==> config.mk <==
export PLATFORM = ihp-sg13g2
export DESIGN_NAME = gpu_graphics_scanout
export DESIGN_NICKNAME = d
export VERILOG_FILES = /design/src/rtl/gpu_graphics_scanout_pkg.sv /design/src/rtl/gpu_graphics_pixel_unpack.sv /design/src/rtl/gpu_graphics_scanout.sv
export SDC_FILE = /design/constraint.sdc
export NUM_CORES = 1
export LEC_CHECK = 0
export BUFFER_PORTS_ARGS = -buffer_cell sg13g2_buf_2
export CORE_AREA = 24 24 230 151
export CTS_CLUSTER_SIZE = 5
export DETAILED_ROUTE_END_ITERATION = 10
export DIE_AREA = 0 0 254 175
export PLACE_DENSITY = 0.57
export SYNTH_ARGS = -nofsm -noshare
export SYNTH_HDL_FRONTEND = slang
export SYNTH_SLANG_ARGS = --single-unit
export TNS_END_PERCENT = 1
==> constraint.sdc <==
create_clock -name clk_pixel -period 2.5 [get_ports clk_pixel]
set_input_delay 0.25 -clock clk_pixel [delete_from_list [all_inputs] [get_ports clk_pixel]]
set_output_delay 0.25 -clock clk_pixel [all_outputs]
set_load 0.02 [all_outputs]
==> src/rtl/gpu_graphics_scanout_pkg.sv <==
// Shared constants for the graphics framebuffer scanout: mode encodings,
// page geometry and per-mode row/frame sizes.
package gpu_graphics_scanout_pkg;

   localparam logic [1:0]  GFX_MODE_1BPP   = 2'd0;
   localparam logic [1:0]  GFX_MODE_2BPP   = 2'd1;
   localparam logic [1:0]  GFX_MODE_4BPP   = 2'd2;

   localparam logic [14:0] GFX_PAGE_STRIDE = 15'h2000;
   localparam int          GFX_PAGE_BYTES  = 8000;

   localparam int GFX_ROW_PIX_1BPP   = 320;
   localparam int GFX_ROW_PIX_2BPP   = 160;
   localparam int GFX_ROW_PIX_4BPP   = 160;
   localparam int GFX_FRAME_PIX_1BPP = 64000;
   localparam int GFX_FRAME_PIX_2BPP = 32000;
   localparam int GFX_FRAME_PIX_4BPP = 16000;

   // Mode 3 is an alias of 1bpp.
   function automatic logic [1:0] gfx_mode_norm(input logic [1:0] m);
      return (m == 2'd3) ? GFX_MODE_1BPP : m;
   endfunction

   function automatic logic [3:0] gfx_ppb(input logic [1:0] m);
      case (m)
         GFX_MODE_2BPP: return 4'd4;
         GFX_MODE_4BPP: return 4'd2;
         default:       return 4'd8;
      endcase
   endfunction

   function automatic logic [8:0] gfx_col_last(input logic [1:0] m);
      case (m)
         GFX_MODE_2BPP: return 9'(GFX_ROW_PIX_2BPP - 1);
         GFX_MODE_4BPP: return 9'(GFX_ROW_PIX_4BPP - 1);
         default:       return 9'(GFX_ROW_PIX_1BPP - 1);
      endcase
   endfunction

   function automatic logic [7:0] gfx_row_last(input logic [1:0] m);
      case (m)
         GFX_MODE_2BPP: return 8'(GFX_FRAME_PIX_2BPP / GFX_ROW_PIX_2BPP - 1);
         GFX_MODE_4BPP: return 8'(GFX_FRAME_PIX_4BPP / GFX_ROW_PIX_4BPP - 1);
         default:       return 8'(GFX_FRAME_PIX_1BPP / GFX_ROW_PIX_1BPP - 1);
      endcase
   endfunction

endpackage

==> src/rtl/gpu_graphics_pixel_unpack.sv <==
// Byte-to-pixel unpacker: 2-entry byte buffer feeding an MSB-first shift
// register whose top bits are the registered pixel output.
module gpu_graphics_pixel_unpack
   import gpu_graphics_scanout_pkg::*;
(
   input  logic       clk_pixel,
   input  logic       rst,
   input  logic       i_flush,
   input  logic [1:0] i_mode,
   input  logic       i_byte_vld,
   input  logic [7:0] i_byte,
   input  logic       i_ready,
   output logic       o_valid,
   output logic [3:0] o_data,
   output logic [1:0] o_buf_cnt
);

   logic [1:0][7:0] r_buf;
   logic [1:0]      r_cnt;
   logic [7:0]      r_sh;
   logic [3:0]      r_left;

   logic       w_xfer, w_need, w_pop, w_byp, w_push;
   logic [7:0] w_sh_next;
   logic [3:0] w_pix;

   assign w_xfer = (r_left != 4'd0) && i_ready;
   // Reload the shifter when it is empty or its last pixel leaves this cycle.
   assign w_need = (r_left == 4'd0) || ((r_left == 4'd1) && w_xfer);
   assign w_pop  = w_need && (r_cnt != 2'd0);
   assign w_byp  = w_need && (r_cnt == 2'd0) && i_byte_vld;
   assign w_push = i_byte_vld && !w_byp;

   always_comb begin
      w_sh_next = r_sh << 4;
      w_pix     = r_sh[7:4];
      case (i_mode)
         GFX_MODE_1BPP: begin
            w_sh_next = r_sh << 1;
            w_pix     = {3'b000, r_sh[7]};
         end
         GFX_MODE_2BPP: begin
            w_sh_next = r_sh << 2;
            w_pix     = {2'b00, r_sh[7:6]};
         end
         default: ;
      endcase
   end

   always_ff @(posedge clk_pixel or posedge rst) begin
      if (rst) begin
         r_buf  <= '0;
         r_cnt  <= 2'd0;
         r_sh   <= 8'd0;
         r_left <= 4'd0;
      end else if (i_flush) begin
         r_cnt  <= 2'd0;
         r_left <= 4'd0;
      end else begin
         if (w_pop) begin
            r_sh   <= r_buf[0];
            r_left <= gfx_ppb(i_mode);
         end else if (w_byp) begin
            r_sh   <= i_byte;
            r_left <= gfx_ppb(i_mode);
         end else if (w_xfer) begin
            r_sh   <= w_sh_next;
            r_left <= r_left - 4'd1;
         end
         case ({w_push, w_pop})
            2'b10: begin
               r_buf[r_cnt[0]] <= i_byte;
               r_cnt           <= r_cnt + 2'd1;
            end
            2'b01: begin
               r_buf[0] <= r_buf[1];
               r_cnt    <= r_cnt - 2'd1;
            end
            2'b11: begin
               if (r_cnt == 2'd1) begin
                  r_buf[0] <= i_byte;
               end else begin
                  r_buf[0] <= r_buf[1];
                  r_buf[1] <= i_byte;
               end
            end
            default: ;
         endcase
      end
   end

   assign o_valid   = (r_left != 4'd0);
   assign o_data    = o_valid ? w_pix : 4'd0;
   assign o_buf_cnt = r_cnt;

endmodule

==> src/rtl/gpu_graphics_scanout.sv <==
// Graphics framebuffer scanout: fetches one page of VRAM per frame and streams
// unpacked palette indices with row/frame markers over valid/ready.
module gpu_graphics_scanout
   import gpu_graphics_scanout_pkg::*;
#(
   parameter int                ADDR_W      = 15,
   parameter logic [ADDR_W-1:0] PAGE_STRIDE = GFX_PAGE_STRIDE,
   parameter int                PAGE_BYTES  = GFX_PAGE_BYTES
) (
   input  logic              clk_pixel,
   input  logic              rst,
   input  logic              enable,
   input  logic              frame_start,
   input  logic [1:0]        mode,
   input  logic [1:0]        page_sel,
   output logic [ADDR_W-1:0] vram_addr,
   input  logic [7:0]        vram_data,
   output logic              pix_valid,
   input  logic              pix_ready,
   output logic [3:0]        pix_data,
   output logic              line_end,
   output logic              frame_end,
   output logic              busy
);

   localparam logic [1:0] S_IDLE  = 2'd0;
   localparam logic [1:0] S_FETCH = 2'd1;
   localparam logic [1:0] S_DRAIN = 2'd2;

   logic [1:0]        r_state;
   logic [ADDR_W-1:0] r_offset;
   logic              r_inflight;
   logic [1:0]        r_mode;
   logic [8:0]        r_col;
   logic [7:0]        r_row;

   logic              w_start, w_issue, w_last_off, w_xfer;
   logic [1:0]        w_buf_cnt;
   logic [ADDR_W-1:0] w_base;

   assign w_start    = frame_start && enable;
   assign w_base     = {{(ADDR_W-2){1'b0}}, page_sel} * PAGE_STRIDE;
   // The in-flight byte has a reserved buffer slot, so the buffer never overflows.
   assign w_issue    = (r_state == S_FETCH) &&
                       (({1'b0, w_buf_cnt} + {2'b00, r_inflight}) < 3'd2);
   assign w_last_off = (r_offset == ADDR_W'(PAGE_BYTES - 1));
   assign w_xfer     = pix_valid && pix_ready;

   assign line_end   = pix_valid && (r_col == gfx_col_last(r_mode));
   assign frame_end  = line_end && (r_row == gfx_row_last(r_mode));

   always_ff @(posedge clk_pixel or posedge rst) begin
      if (rst) begin
         r_state    <= S_IDLE;
         vram_addr  <= '0;
         r_offset   <= '0;
         r_inflight <= 1'b0;
         busy       <= 1'b0;
         r_mode     <= GFX_MODE_1BPP;
         r_col      <= 9'd0;
         r_row      <= 8'd0;
      end else if (w_start) begin
         r_state    <= S_FETCH;
         vram_addr  <= w_base;
         r_offset   <= '0;
         r_inflight <= 1'b0;
         busy       <= 1'b1;
         r_mode     <= gfx_mode_norm(mode);
         r_col      <= 9'd0;
         r_row      <= 8'd0;
      end else begin
         r_inflight <= w_issue;
         case (r_state)
            S_FETCH: begin
               if (w_issue) begin
                  if (w_last_off) begin
                     r_state <= S_DRAIN;
                  end else begin
                     vram_addr <= vram_addr + ADDR_W'(1);
                     r_offset  <= r_offset + ADDR_W'(1);
                  end
               end
            end
            S_DRAIN: begin
               if (w_xfer && frame_end) begin
                  r_state <= S_IDLE;
                  busy    <= 1'b0;
               end
            end
            default: ;
         endcase
         if (w_xfer) begin
            if (line_end) begin
               r_col <= 9'd0;
               r_row <= frame_end ? 8'd0 : r_row + 8'd1;
            end else begin
               r_col <= r_col + 9'd1;
            end
         end
      end
   end

   gpu_graphics_pixel_unpack u_unpack (
      .clk_pixel  (clk_pixel),
      .rst        (rst),
      .i_flush    (w_start),
      .i_mode     (r_mode),
      .i_byte_vld (r_inflight),
      .i_byte     (vram_data),
      .i_ready    (pix_ready),
      .o_valid    (pix_valid),
      .o_data     (pix_data),
      .o_buf_cnt  (w_buf_cnt)
   );

endmodule
==> ihp-sg13g2_excerpts/config.mk <==
# Excerpt of ihp-sg13g2/config.mk
# The design's config.mk overrides what is set with ?=.
export DONT_USE_CELLS += \
sg13g2_lgcp_1 \
sg13g2_sighold \
sg13g2_slgcp_1 \
sg13g2_dfrbp_2
export IO_PLACER_V ?= Metal2
export IO_PLACER_H ?= Metal3
export CORE_MARGIN ?= 17.5
export PLACE_DENSITY ?= 0.65
export MIN_ROUTING_LAYER    ?= Metal2
export MAX_ROUTING_LAYER    ?= Metal5
==> ihp-sg13g2_excerpts/tech.lef <==
# Excerpt of ihp-sg13g2/lef/sg13g2_tech.lef
LAYER Metal2
  TYPE ROUTING ;
  DIRECTION VERTICAL ;
  PITCH 0.48 ;
  WIDTH 0.20 ;
END Metal2
LAYER Metal3
  TYPE ROUTING ;
  DIRECTION HORIZONTAL ;
  PITCH 0.42 ;
  WIDTH 0.20 ;
END Metal3
LAYER Metal4
  TYPE ROUTING ;
  DIRECTION VERTICAL ;
  PITCH 0.48 ;
  WIDTH 0.20 ;
END Metal4
LAYER Metal5
  TYPE ROUTING ;
  DIRECTION HORIZONTAL ;
  PITCH 0.42 ;
  WIDTH 0.20 ;
END Metal5
# Excerpt of ihp-sg13g2/lef/sg13g2_stdcell.lef
SITE CoreSite
  CLASS CORE ;
  SIZE 0.48 BY 3.78 ;
END CoreSite
==> ihp-sg13g2_excerpts/setRC.tcl <==
# Excerpt of ihp-sg13g2/setRC.tcl
# kohm/um and pF/um, for estimates until the routed wires are extracted.
set_layer_rc -layer Metal2 -resistance 2.53519E-03 -capacitance 1.69121E-04
set_layer_rc -layer Metal3 -resistance 1.54329E-03 -capacitance 1.82832E-04
set_layer_rc -layer Metal4 -resistance 6.31424E-04 -capacitance 1.66454E-04
set_layer_rc -layer Metal5 -resistance 6.84051E-04 -capacitance 8.57431E-05
set_wire_rc -signal -resistance 2.07259E-03 -capacitance 1.73072E-04
set_wire_rc -clock -resistance 2.48603E-03 -capacitance 1.44812E-04
==> ihp-sg13g2_excerpts/cells.lib <==
/* Parts of the Liberty data used for synthesis and timing (excerpt, values as in the source). It
   holds, for a selection of cell families, the type with the most total area after synthesis (run
   1). It also covers part of the worst setup path after synthesis (run 1). Delay tables are given
   for some arcs of that path, cut to the rows and columns near its slews and loads. Everything else
   is left out. */
/* ihp-sg13g2/lib/sg13g2_stdcell_typ_1p20V_25C.lib */
library (sg13g2_stdcell_typ_1p20V_25C) {
  delay_model : table_lookup;
  capacitive_load_unit (1,pf);
  leakage_power_unit : "1pW";
  time_unit : "1ns";
  voltage_unit : "1V";
  input_threshold_pct_fall : 50;
  input_threshold_pct_rise : 50;
  nom_temperature : 25;
  nom_voltage : 1.2;
  output_threshold_pct_fall : 50;
  output_threshold_pct_rise : 50;
  slew_lower_threshold_pct_fall : 20;
  slew_lower_threshold_pct_rise : 20;
  slew_upper_threshold_pct_fall : 80;
  slew_upper_threshold_pct_rise : 80;
  operating_conditions (sg13g2_stdcell_typ_1p20V_25C) {
    process : 1;
    temperature : 25;
    voltage : 1.2;
  }
  lu_table_template (TIMING_DELAY_7x7ds1) {
    variable_1 : input_net_transition;
    variable_2 : total_output_net_capacitance;
  }
  cell (sg13g2_and3_1) {
    area : 12.7008;
    pin (X) {
      direction : "output";
      function : "(A*B*C)";
      timing () {
        related_pin : "C";
        timing_sense : positive_unate;
        timing_type : combinational;
        cell_rise (TIMING_DELAY_7x7ds1) {
          index_1 ("0.3294, 0.6408");
          index_2 ("0.001, 0.0234");
          values ( \
            "0.18448, 0.264937", \
            "0.230182, 0.31692" \
          );
        }
      }
    }
    pin (A) {
      direction : "input";
      capacitance : 0.00253572;
      rise_capacitance : 0.0025286;
      fall_capacitance : 0.00254283;
    }
    pin (B) {
      direction : "input";
      capacitance : 0.00251441;
      rise_capacitance : 0.00255653;
      fall_capacitance : 0.00247229;
    }
    pin (C) {
      direction : "input";
      capacitance : 0.00252248;
      rise_capacitance : 0.00257661;
      fall_capacitance : 0.00246835;
    }
  }
  cell (sg13g2_buf_16) {
    area : 45.36;
    pin (X) {
      direction : "output";
      function : "A";
      timing () {
        related_pin : "A";
        timing_sense : positive_unate;
        timing_type : combinational;
        cell_rise (TIMING_DELAY_7x7ds1) {
          index_1 ("0.0186, 0.0966, 0.174");
          index_2 ("0.001, 0.3744");
          values ( \
            "0.0559696, 0.129942", \
            "0.09361, 0.168776", \
            "0.118026, 0.195208" \
          );
        }
      }
    }
    pin (A) {
      direction : "input";
      capacitance : 0.0170499;
      rise_capacitance : 0.0173358;
      fall_capacitance : 0.016764;
    }
  }
  cell (sg13g2_dfrbpq_1) {
    area : 48.9888;
    cell_leakage_power : 510.516;
    pin (Q) {
      direction : "output";
      function : "IQ";
      timing () {
        related_pin : "CLK";
        timing_sense : non_unate;
        timing_type : rising_edge;
        cell_rise (TIMING_DELAY_7x7ds1) {
          index_1 ("0.0186, 0.0966, 0.174");
          index_2 ("0.001, 0.0234");
          values ( \
            "0.156312, 0.221556", \
            "0.193883, 0.259702", \
            "0.219552, 0.28525" \
          );
        }
      }
    }
    pin (CLK) {
      direction : "input";
      capacitance : 0.00276968;
      rise_capacitance : 0.00296935;
      fall_capacitance : 0.00253673;
    }
    pin (D) {
      direction : "input";
      capacitance : 0.00141962;
      rise_capacitance : 0.00140953;
      fall_capacitance : 0.00142972;
    }
    pin (RESET_B) {
      direction : "input";
      capacitance : 0.00508666;
      rise_capacitance : 0.00509659;
      fall_capacitance : 0.00507838;
    }
    ff (IQ,IQN) {
      clear : "RESET_B'";
      clocked_on : "CLK";
      next_state : "D";
    }
  }
  cell (sg13g2_mux2_1) {
    area : 18.144;
    cell_leakage_power : 246.339;
    pin (X) {
      direction : "output";
      function : "(!S*A0)+(S*A1)";
    }
    pin (A0) {
      direction : "input";
      capacitance : 0.00278055;
      rise_capacitance : 0.00282301;
      fall_capacitance : 0.00273808;
    }
    pin (A1) {
      direction : "input";
      capacitance : 0.00288461;
      rise_capacitance : 0.0029269;
      fall_capacitance : 0.00284232;
    }
    pin (S) {
      direction : "input";
      capacitance : 0.00505031;
      rise_capacitance : 0.00509659;
      fall_capacitance : 0.00500403;
    }
  }
  cell (sg13g2_nor2_1) {
    area : 7.2576;
    pin (Y) {
      direction : "output";
      function : "!(A+B)";
      timing () {
        related_pin : "B";
        timing_sense : negative_unate;
        timing_type : combinational;
        cell_fall (TIMING_DELAY_7x7ds1) {
          index_1 ("0.0186, 0.0966");
          index_2 ("0.001, 0.0234, 0.039");
          values ( \
            "0.0219387, 0.0737406, 0.108211", \
            "0.0431965, 0.119781, 0.157191" \
          );
        }
      }
    }
    pin (A) {
      direction : "input";
      capacitance : 0.00304068;
      rise_capacitance : 0.00301218;
      fall_capacitance : 0.00306918;
    }
    pin (B) {
      direction : "input";
      capacitance : 0.00291906;
      rise_capacitance : 0.00299277;
      fall_capacitance : 0.00284534;
    }
  }
  cell (sg13g2_o21ai_1) {
    area : 9.072;
    cell_leakage_power : 126.64;
    pin (Y) {
      direction : "output";
      function : "!((A1+A2)*B1)";
    }
    pin (A1) {
      direction : "input";
      capacitance : 0.00337155;
      rise_capacitance : 0.00346418;
      fall_capacitance : 0.00327892;
    }
    pin (A2) {
      direction : "input";
      capacitance : 0.0033406;
      rise_capacitance : 0.00352754;
      fall_capacitance : 0.00315366;
    }
    pin (B1) {
      direction : "input";
      capacitance : 0.00320963;
      rise_capacitance : 0.00329962;
      fall_capacitance : 0.00311964;
    }
  }
  cell (sg13g2_xnor2_1) {
    area : 14.5152;
    pin (Y) {
      direction : "output";
      function : "!(A^B)";
      timing () {
        related_pin : "B";
        timing_sense : non_unate;
        timing_type : combinational;
        cell_rise (TIMING_DELAY_7x7ds1) {
          index_1 ("0.0186, 0.0966");
          index_2 ("0.001, 0.0234, 0.039");
          values ( \
            "0.04714, 0.18021, 0.270233", \
            "0.0754391, 0.216223, 0.306536" \
          );
        }
      }
    }
    pin (A) {
      direction : "input";
      capacitance : 0.00562179;
      rise_capacitance : 0.00565498;
      fall_capacitance : 0.0055886;
    }
    pin (B) {
      direction : "input";
      capacitance : 0.00508831;
      rise_capacitance : 0.00510961;
      fall_capacitance : 0.00506701;
    }
  }
}
# ---- Cells and area after synthesis (run 1), for the excerpt's cell types
# cell_type count total_area_um2
set synth_cells_by_type {}
lappend synth_cells_by_type {dfrbpq_1 83 4066.1}
lappend synth_cells_by_type {mux2_1 32 580.6}
lappend synth_cells_by_type {o21ai_1 38 344.7}
lappend synth_cells_by_type {nor2_1 47 341.1}
lappend synth_cells_by_type {xnor2_1 10 145.2}
lappend synth_cells_by_type {and3_1 10 127.0}
lappend synth_cells_by_type {buf_16 1 45.4}
lappend synth_cells_by_type {{other types (29)} 317 3093.2}
lappend synth_cells_by_type {{all cells} 538 8743.3}

# ---- Worst setup path after synthesis (run 1), arc by arc
# OpenSTA, ideal clock, no wires.
dict set report synth_launch {
  path_type {register to output}
  launch_clock_arrival_ns 0.0000
}
# cell_type pins edge_in_out in_slew_ns load_pF arc_delay_ns
set synth_arcs {}
lappend synth_arcs {dfrbpq_1 {CLK -> Q} {rise -> rise} 0.0000 0.0173 0.1948}
lappend synth_arcs {buf_16 {A -> X} {rise -> rise} 0.0798 0.0292 0.0912}
lappend synth_arcs {xnor2_1 {B -> Y} {rise -> rise} 0.0241 0.0142 0.1281}
lappend synth_arcs {and4_1 {D -> X} {rise -> rise} 0.1482 0.0065 0.2020}
lappend synth_arcs {nor2_1 {B -> Y} {rise -> fall} 0.0531 0.0030 0.0368}
lappend synth_arcs {nor4_1 {C -> Y} {fall -> rise} 0.0488 0.0226 0.3647}
lappend synth_arcs {and3_1 {C -> X} {rise -> rise} 0.4288 0.0200 0.2690}
dict set report synth_path_end {
  arrival_ns 1.2866
  required_ns 2.2500
  slack_ns 0.9634
}

==> results of run 1 <==
[sequential cells by signal (all words and copies together), names as in the netlist]
| name | flops |
|---|---|
| u_unpack.o_buf_cnt | 2 |
| r_col | 9 |
| r_state | 2 |
| u_unpack.r_buf | 16 |
| u_unpack.r_sh | 8 |
| r_mode | 2 |
| r_row | 8 |
| busy | 1 |
| r_offset | 15 |
| vram_addr | 15 |
| r_inflight | 1 |
| u_unpack.r_left | 4 |
[cells by family (layout without fill, tap and decap cells)]
group / after synthesis / after routing / synth area share (%)
simple gates: 227 / 227 / 24.3
compound gates: 108 / 108 / 13.1
flops: 83 / 83 / 46.5
buf+inv: 65 / 128 / 5.67
mux: 32 / 32 / 6.64
xor+xnor: 23 / 23 / 3.82
[power by group]
group	total [mW]	internal, mW	switching, mW
Sequential	2.38	2.22	0.165
Clock	1.42	0.973	0.441
Combinational	1.11	0.497	0.609
[worst paths after layout]
path	slack, ns	start	endpoint
max reg2reg	0.86	u_unpack.r_left[2]$_DFFE_PP0P_	u_unpack.r_buf[6]$_DFFE_PP0P_
min reg2reg	0.31	u_unpack.r_sh[1]$_DFFE_PP0P_	u_unpack.r_sh[1]$_DFFE_PP0P_
min	0.14	mode[1]	r_mode[1]$_DFFE_PP0P_
min in group asynchronous	0.28	rst	r_col[4]$_DFFE_PP0P_
max in group asynchronous	1.54	rst	u_unpack.r_sh[7]$_DFFE_PP0P_
max	0.48	r_mode[1]$_DFFE_PP0P_	frame_end
[cell usage in the layout (no fill, tap or decap), drive strengths merged, types with 20 or more instances in the layout]
| cell type | instances |
|---|---|
| a21oi | 31 |
| and2 | 21 |
| buf | 92 |
| dfrbpq | 83 |
| inv | 36 |
| mux2 | 32 |
| nand2 | 34 |
| nand2b | 20 |
| nand3 | 32 |
| nor2 | 49 |
| o21ai | 38 |
[area by class of cell]
class / count / area, um^2
inverters: 23 / 127
fillers: 1565 / 15100
multi-input cells: 390 / 4180
flip-flops and latches: 83 / 4070
clock buffers: 17 / 749
clock inverters: 13 / 70.8
repair buffers: 75 / 617
[layer usage]
| metal | part of all wire (%) | track usage, % | vias to the layer above |
|---|---|---|---|
| Metal5 | 0.052 | 0 | - |
| Metal4 | 1.4 | 0 | 2 |
| Metal3 | 49 | 9.44 | 67 |
| Metal2 | 50 | 11.8 | 1808 |
| Metal1 | - | - | 2068 |
[worst max-delay path, delay by kind of cell (launching register included)]
kind / cells / cell delay, ns
XOR/XNOR: 1 / 0.24
AND/OR/NAND/NOR: 4 / 0.86
flip-flops: 1 / 0.24
buffers and inverters: 1 / 0.12
==> impl_metrics.csv, run 1 <==
group,metric,value,unit
detailed_routing,drt-initial-drc-count,230,
clocking,cts_hold_buffers,0,
logic_synthesis,synth.most_common_cell,"dfrbpq_1",
power,p_leak,993,nW
layout,syn_to_final_growth,12.2,%
detailed_routing,dr_wl_metal4,236,um
layout,stdcell_area,0.00981,mm^2
clocking,cts_buffers,17,
logic_synthesis,syn_avg_cell_area,16.3,um^2
clocking,path_clk_slew,0.03,ns
hold_path,holdPathStages,3,
worst_setup_path,critPathLaunchType,"flip-flop",
logic_synthesis,synth_common_cells,"dfrbpq_1 (83), nor2_1 (47), o21ai_1 (38)",
layout,final_nets,607,
placed_design,postPlaceCellArea,0.00899,mm^2
logic_synthesis,synth_area,0.00874,mm^2
clocking,htreeDepth,4,
outcome,status,"complete, but fails checks",
detailed_routing,drcViolationCount,0,
logic_synthesis,ys_seq_area_share,46.5,%
clocking,clk_latency,0.30,ns
floorplan,coreArea,0.0249,mm^2
placed_design,io_buffers,39,
worst_setup_path,cp-end-kind,"output port",
worst_setup_path,reg2reg_depth,5,
logic_synthesis,ys.warnings.count,1,
logic_synthesis,synth_area_leaders,"dfrbpq_1 (47%), mux2_1 (6.6%), o21ai_1 (3.9%)",
timing,fin_crit,2.02,ns
timing,clock_skew,0.00664,ns
placed_design,place_congestion,0.466,
grt,grt_max_degree,17,
power,p_per_area,500,mW/mm^2
clocking,clk_path_buf_depth,2,
timing,hold_violations,0,
hold_path,hp-class,"input pin to flip-flop",
timing,maxSlewHeadroom,73.8,%
outcome,violations,"max-fanout violations",
timing,holdWs,0.138,ns
worst_setup_path,worstPathRequired,2.25,ns
logic_synthesis,yosysTopAreaCell,"dfrbpq_1",
detailed_routing,drt-metal2-wl,8510,um
clocking,cts_setup_buffers,0,
clocking,cts_sinks,83,
logic_synthesis,synth_cell_types,36,
timing,slew_viol_final,0,
floorplan,rows,32,
detailed_routing,routed_wl,17200,um
grt,grt_overflow,0,
layout,fin_util,39.4,%
timing,tns,0,ns
layout,final_cells,601,
logic_synthesis,synth-seq-cells,83,
worst_setup_path,arrival,1.77,ns
floorplan,die_y,175,um
flow_run,drv_cap,0,
logic_synthesis,ys.flop_type,"dfrbpq_1",
placed_design,place_hpwl,13300,um
power,total_power,4.90,mW
floorplan,nWellTaps,0,
logic_synthesis,yosysTopAreaCellShare,46.5,%
layout,diodes,0,
timing,fmax,495,MHz
logic_synthesis,syn_inst,538,
timing,worstMarginPinSlew,0.658,ns
timing,setup_viol_count_final,0,
power,ir_drop,9.53,mV
worst_setup_path,cp_cell_sequence,"xnor2_1 > and4_1 > nor2_1 > nor4_1 > and3_1 > buf_2",
detailed_routing,postRouteAntennaNets,0,
grt,antenna_found_initial,0,
floorplan,die_w,254,um
floorplan,start_util,35.1,%
detailed_routing,viasPerCell,6.56,
detailed_routing,vias,3945,
floorplan,die_area,0.0445,mm^2
detailed_routing,dr.pass1.iters,4,
clocking,cts_tree,"done",
layout,layout-drive-gt1-share,11.3,%
timing,rsz0062_at_grt,"false",
logic_synthesis,synth_nets,555,
worst_setup_path,slowest_stage,"nor4_1",
detailed_routing,wl_per_cell,28.6,um
placed_design,place_inst,571,
timing,fin_ws,0.480,ns
timing,drv_fanout,1,
timing,fin_crit_sh,80.8,%
grt,grt_util_all_layers,5.25,%
detailed_routing,dr_wl_metal3,8420,um
worst_setup_path,cp_max_fo,6,
worst_setup_path,crit_type,"flip-flop to output port",
grt,first_global_vias,4165,
clocking,cts_resized,0,
clocking,clock-root-buffer,"buf_8",
grt,grt_pass1_wl,27400,um
placed_design,post-place-ws,0.813,ns
floorplan,ioPinCount,40,
worst_setup_path,critPathMaxStageDelay,0.34,ns
Power figures use the tool's default switching activity.
==> inputs of run 2 (changes only) <==
==> constraint.sdc (replaced) <==
create_clock -name clk_pixel -period 1.99 [get_ports clk_pixel]
set_input_delay 0.199 -clock clk_pixel [delete_from_list [all_inputs] [get_ports clk_pixel]]
set_output_delay 0.199 -clock clk_pixel [all_outputs]
set_load 0.02 [all_outputs]
==> impl_metrics.csv, run 2 (synthesis gave the netlist of run 1 again) <==
group,metric,value,unit
timing,tns,0,ns
detailed_routing,drt-initial-drc-count,221,
placed_design,place_congestion,0.472,
layout,final_nets,614,
layout,diodes,0,
flow_run,drv_cap,0,
floorplan,coreArea,0.0249,mm^2
layout,final_common_cell,"dfrbpq_1",
floorplan,ioPinCount,40,
clocking,cts_hold_buffers,0,
detailed_routing,dr.pass1.iters,4,
placed_design,place_hpwl,13200,um
outcome,violations,"max-fanout violations",
worst_setup_path,crit_path_start,"r_mode[1]$_DFFE_PP0P_",
worst_setup_path,arrival,1.54,ns
timing,maxSlewHeadroom,79.8,%
worst_setup_path,worstReg2RegEnd,"u_unpack.r_sh[6]$_DFFE_PP0P_",
timing,rsz0062_at_grt,"false",
clocking,clk_latency,0.30,ns
worst_setup_path,crit_path_end,"frame_end",
grt,grt_util_all_layers,5.36,%
detailed_routing,wl_per_cell,28.7,um
detailed_routing,drcViolationCount,0,
detailed_routing,postRouteAntennaNets,0,
power,ir_drop,19.5,mV
timing,setup_viol_count_final,0,
floorplan,nWellTaps,0,
grt,antenna_found_initial,0,
placed_design,io_buffers,39,
layout,top_regs,"u_unpack.r_buf (16), r_offset (15), vram_addr (15)",
clocking,cts_sinks,83,
layout,layout-drive-gt1-share,11.3,%
clocking,cts_buffers,17,
grt,grt_max_degree,17,
timing,fin_crit,1.74,ns
outcome,status,"complete, but fails checks",
timing,hold_violations,0,
floorplan,rows,32,
layout,seq_area,0.00407,mm^2
floorplan,die_w,254,um
hold_path,hp-class,"input pin to flip-flop",
worst_setup_path,critPathLaunchType,"flip-flop",
clocking,clk_path_buf_depth,2,
worst_setup_path,cp_max_fo,6,
floorplan,die_area,0.0445,mm^2
timing,fin_ws,0.253,ns
clocking,cts_tree,"done",
timing,worstMarginPinSlew,0.506,ns
placed_design,post-place-ws,0.443,ns
power,p_per_area,626,mW/mm^2
layout,final_cell_mix,"dfrbpq_1 (83), nor2_1 (47), buf_2 (41), buf_1 (41), o21ai_1 (38)",
grt,first_global_vias,4201,
clocking,clock-root-buffer,"buf_8",
worst_setup_path,worstPathRequired,1.79,ns
power,p_leak,990,nW
layout,multi_input_area,0.00418,mm^2
worst_setup_path,reg2reg_depth,6,
worst_setup_path,crit_type,"flip-flop to output port",
timing,fmax,576,MHz
timing,fin_crit_sh,87.3,%
clocking,htreeDepth,4,
layout,final.fill_count,1564,
floorplan,start_util,35.1,%
timing,clock_skew,0.00889,ns
floorplan,die_y,175,um
worst_setup_path,r2r-start,"u_unpack.r_left[0]$_DFFE_PP0P_",
worst_setup_path,r2r_slack,0.46,ns
detailed_routing,vias,4021,
detailed_routing,routed_wl,17500,um
layout,largest_reg_flops,16,
clocking,cts_setup_buffers,0,
grt,grt_overflow,0,
detailed_routing,viasPerCell,6.61,
grt,grt_pass1_wl,27700,um
clocking,path_clk_slew,0.03,ns
timing,slew_viol_final,0,
power,total_power,6.17,mW
layout,max_flop_register,"u_unpack.r_buf",
clocking,cts_resized,0,
worst_setup_path,cp-end-kind,"output port",
timing,drv_fanout,1,
layout,syn_to_final_growth,12.8,%
run 2: area by class of cell:
| type | instances | area share [%] |
|---|---|---|
| clock buffer | 17 | 7.60 |
| multi-input combinational | 390 | 42.4 |
| timing repair buffer | 82 | 6.79 |
| sequential | 83 | 41.2 |
| inverter | 23 | 1.29 |
| clock inverter | 13 | 0.717 |
run 2: power breakdown:
| part | internal (mW) | total [mW] | switching [mW] |
|---|---|---|---|
| clock network | 1.22 | 1.79 | 0.565 |
| registers | 2.78 | 2.99 | 0.203 |
| logic | 0.626 | 1.40 | 0.771 |
| total | 4.63 | 6.17 | 1.54 |
run 2: how the worst min path moves through the flow:
stage / to / from / cells past startpoint / slack [ns]
global placement: r_offset[3]$_DFFE_PP0P_ / r_offset[3]$_DFFE_PP0P_ / 2 / 0.30
CTS: r_mode[1]$_DFFE_PP0P_ / mode[1] / 3 / 0.07
detailed placement: u_unpack.r_buf[6]$_DFFE_PP0P_ / u_unpack.r_buf[6]$_DFFE_PP0P_ / 1 / 0.31
finish: r_mode[1]$_DFFE_PP0P_ / mode[1] / 3 / 0.08
global route: r_mode[1]$_DFFE_PP0P_ / mode[1] / 3 / 0.07
floorplan: u_unpack.r_sh[1]$_DFFE_PP0P_ / u_unpack.r_sh[1]$_DFFE_PP0P_ / 2 / 0.28
run 2: routing by layer:
layer	GRT usage (%)	vias up	wire (um)
Metal5	0	-	0
Metal2	11.6	1886	8440
Metal4	0	0	277
Metal3	9.99	65	8740
Metal1	-	2070	-
run 2: critical path, stage by stage, from the launching register on:
cell,delay [ns]
dfrbpq_1,0.24
xnor2_1,0.23
and4_1,0.22
nor2_1,0.04
nor4_1,0.14
buf_1,0.12
and3_1,0.13
buf_2,0.11
run 2: metrics by stage:
step | cell area (um^2) | util [%] | hold slack, ns | std cells
final | 9860 | 39.6 | 0.0849 | 608
after global routing | 9860 | 39.6 | 0.0652 | 608
after CTS | 9860 | 39.6 | 0.0662 | 608
after detailed placement | 9040 | 36.3 | 0.308 | 578
after global placement | 9040 | 36.3 | 0.300 | 578
after floorplan | 8740 | - | 0.280 | 538
==> inputs of run 3 (changes only) <==
--- a/config.mk
+++ b/config.mk
@@ -11,6 +11,7 @@
 export DETAILED_ROUTE_END_ITERATION = 10
 export DIE_AREA = 0 0 254 175
 export PLACE_DENSITY = 0.57
+export RECOVER_POWER = 25
 export SYNTH_ARGS = -nofsm -noshare
 export SYNTH_HDL_FRONTEND = slang
 export SYNTH_SLANG_ARGS = --single-unit
==> impl_metrics.csv, run 3 (synthesis gave the netlist of run 1 again) <==
group,metric,value,unit
outcome,status,"complete, but fails checks",
outcome,violations,"max-fanout violations",
clocking,htreeDepth,4,
worst_setup_path,crit_path_start,"r_mode[1]$_DFFE_PP0P_",
layout,final_nets,614,
clocking,cts_tree,"done",
power,p_comb_share,22.6,%
floorplan,ioPinCount,40,
detailed_routing,drt-initial-drc-count,221,
detailed_routing,drt-metal2-wl,8440,um
worst_setup_path,crit_cells,7,
hold_path,hp-class,"input pin to flip-flop",
layout,top_regs,"u_unpack.r_buf (16), r_offset (15), vram_addr (15)",
grt,first_global_vias,4201,
worst_setup_path,cp-end-kind,"output port",
power,seqPwrFrac,48.4,%
worst_setup_path,r2r_slack,0.46,ns
timing,drv_fanout,1,
worst_setup_path,slowest_stage,"dfrbpq_1",
detailed_routing,postRouteAntennaNets,0,
layout,largest_reg_flops,16,
timing,fin_crit_sh,87.3,%
power,power_switching,1.54,mW
grt,antenna_found_initial,0,
clocking,path_clk_slew,0.03,ns
clocking,cts_hold_buffers,0,
clocking,clk_path_buf_depth,2,
worst_setup_path,r2r-start,"u_unpack.r_left[0]$_DFFE_PP0P_",
grt,grt_util_all_layers,5.36,%
grt,grt_pass1_wl,27700,um
floorplan,die_area,0.0445,mm^2
layout,final_common_cell,"dfrbpq_1",
layout,final.fill_count,1565,
placed_design,place_hpwl,13200,um
worst_setup_path,cp_cell_sequence,"xnor2_1 > and4_1 > nor2_1 > nor4_1 > buf_1 > and3_1 > buf_2",
timing,maxSlewHeadroom,79.8,%
detailed_routing,routed_wl,17500,um
worst_setup_path,crit_type,"flip-flop to output port",
worst_setup_path,worst-path-buf-inv,2,
timing,tns,0,ns
power,p_per_area,626,mW/mm^2
floorplan,nWellTaps,0,
worst_setup_path,critPathMaxStageDelay,0.24,ns
grt,grt_max_degree,17,
worst_setup_path,worstPathRequired,1.79,ns
placed_design,place_congestion,0.472,
floorplan,die_w,254,um
layout,max_flop_register,"u_unpack.r_buf",
clocking,cts_sinks,83,
detailed_routing,dr.pass1.iters,4,
timing,holdWs,0.0849,ns
timing,slew_viol_final,0,
power,p_leak,990,nW
worst_setup_path,arrival,1.54,ns
clocking,cts_setup_buffers,0,
worst_setup_path,worstReg2RegEnd,"u_unpack.r_sh[6]$_DFFE_PP0P_",
flow_run,drv_cap,0,
power,netSwitchingFraction,24.9,%
power,pwr-share-clk,29.0,%
clocking,cts_resized,0,
worst_setup_path,reg2reg_depth,6,
layout,diodes,0,
timing,clock_skew,0.00889,ns
timing,hold_violations,0,
placed_design,io_buffers,39,
clocking,clk_latency,0.30,ns
power,p_int,4.63,mW
detailed_routing,drcViolationCount,0,
timing,setup_viol_count_final,0,
floorplan,coreArea,0.0249,mm^2
timing,fin_crit,1.74,ns
layout,layout-drive-gt1-share,11.2,%
detailed_routing,dr_wl_metal3,8730,um
detailed_routing,dr_wl_metal4,277,um
detailed_routing,wl_per_cell,28.7,um
clocking,cts_buffers,17,
layout,final_cell_mix,"dfrbpq_1 (83), nor2_1 (47), buf_1 (42)",
grt,grt_overflow,0,
detailed_routing,vias,4020,
floorplan,start_util,35.1,%
worst_setup_path,cp_max_fo,6,
timing,worstMarginPinSlew,0.506,ns
worst_setup_path,crit_path_end,"frame_end",
detailed_routing,viasPerCell,6.61,
layout,syn_to_final_growth,12.8,%
worst_setup_path,cp_top_family,"simple AND/OR/NAND/NOR gates",
clocking,clock-root-buffer,"buf_8",
power,ir_drop,19.5,mV
timing,rsz0062_at_grt,"false",
worst_setup_path,critPathLaunchType,"flip-flop",
timing,fmax,576,MHz
floorplan,rows,32,
floorplan,die_y,175,um
## run 3: changes by cell type in the layout (fill, tap and decap cells not counted)
cell / before / now
buf_2: 41 / 40
buf_1: 41 / 42
## run 3: power groups by stage
stage                     clock [mW]  combinational (mW)  sequential, mW
final                           1.79                1.40            2.99
after global routing            1.89                1.55            3.03
after detailed placement           0                1.39            3.01
after CTS                       1.82                1.40            2.99
after global placement             0                1.36            3.00
after floorplan                    0                1.09            2.95
## run 3: how the worst min path moves through the flow
stage,endpoint,startpoint,cells past startpoint
6_report,r_mode[1]$_DFFE_PP0P_,mode[1],3
5_1_grt,r_mode[1]$_DFFE_PP0P_,mode[1],3
4_1_cts,r_mode[1]$_DFFE_PP0P_,mode[1],3
3_5_place_dp,u_unpack.r_buf[6]$_DFFE_PP0P_,u_unpack.r_buf[6]$_DFFE_PP0P_,1
3_3_place_gp,r_offset[3]$_DFFE_PP0P_,r_offset[3]$_DFFE_PP0P_,2
2_1_floorplan,u_unpack.r_sh[1]$_DFFE_PP0P_,u_unpack.r_sh[1]$_DFFE_PP0P_,2
## run 3: per-layer routing
layer	GRT usage [%]	vias up	share of wire, %
Metal1	-	2070	-
Metal2	11.6	1885	48
Metal3	9.99	65	50
Metal4	0	0	1.6
Metal5	0	-	0
## run 3: final cells by class
cell class,instances,area (um^2),share of cell area [%]
Multi-Input combinational cell,390,4180,42.4
Sequential cell,83,4070,41.2
Clock buffer,17,749,7.60
Timing Repair Buffer,82,668,6.77
Inverter,23,127,1.29
Clock inverter,13,70.8,0.717
## run 3: metrics by stage
stage	std cells	total power [mW]	worst slack, ns	utilization [%]	area [um^2]
floorplan	538	4.05	0.145	-	8740
global placement	578	4.36	0.497	36.3	9040
detailed placement	578	4.40	0.443	36.3	9040
CTS	608	6.21	0.233	39.6	9860
global route	608	6.47	0.122	39.6	9860
finish	608	6.17	0.253	39.6	9860
## run 3: worst register-to-register path: stages (launching register included)
cell and delay (ns):
dfrbpq_1 0.23, nor4_2 0.41, nor2_2 0.22, o21ai_1 0.15
buf_1 0.19, a221oi_1 0.08, a21o_1 0.13
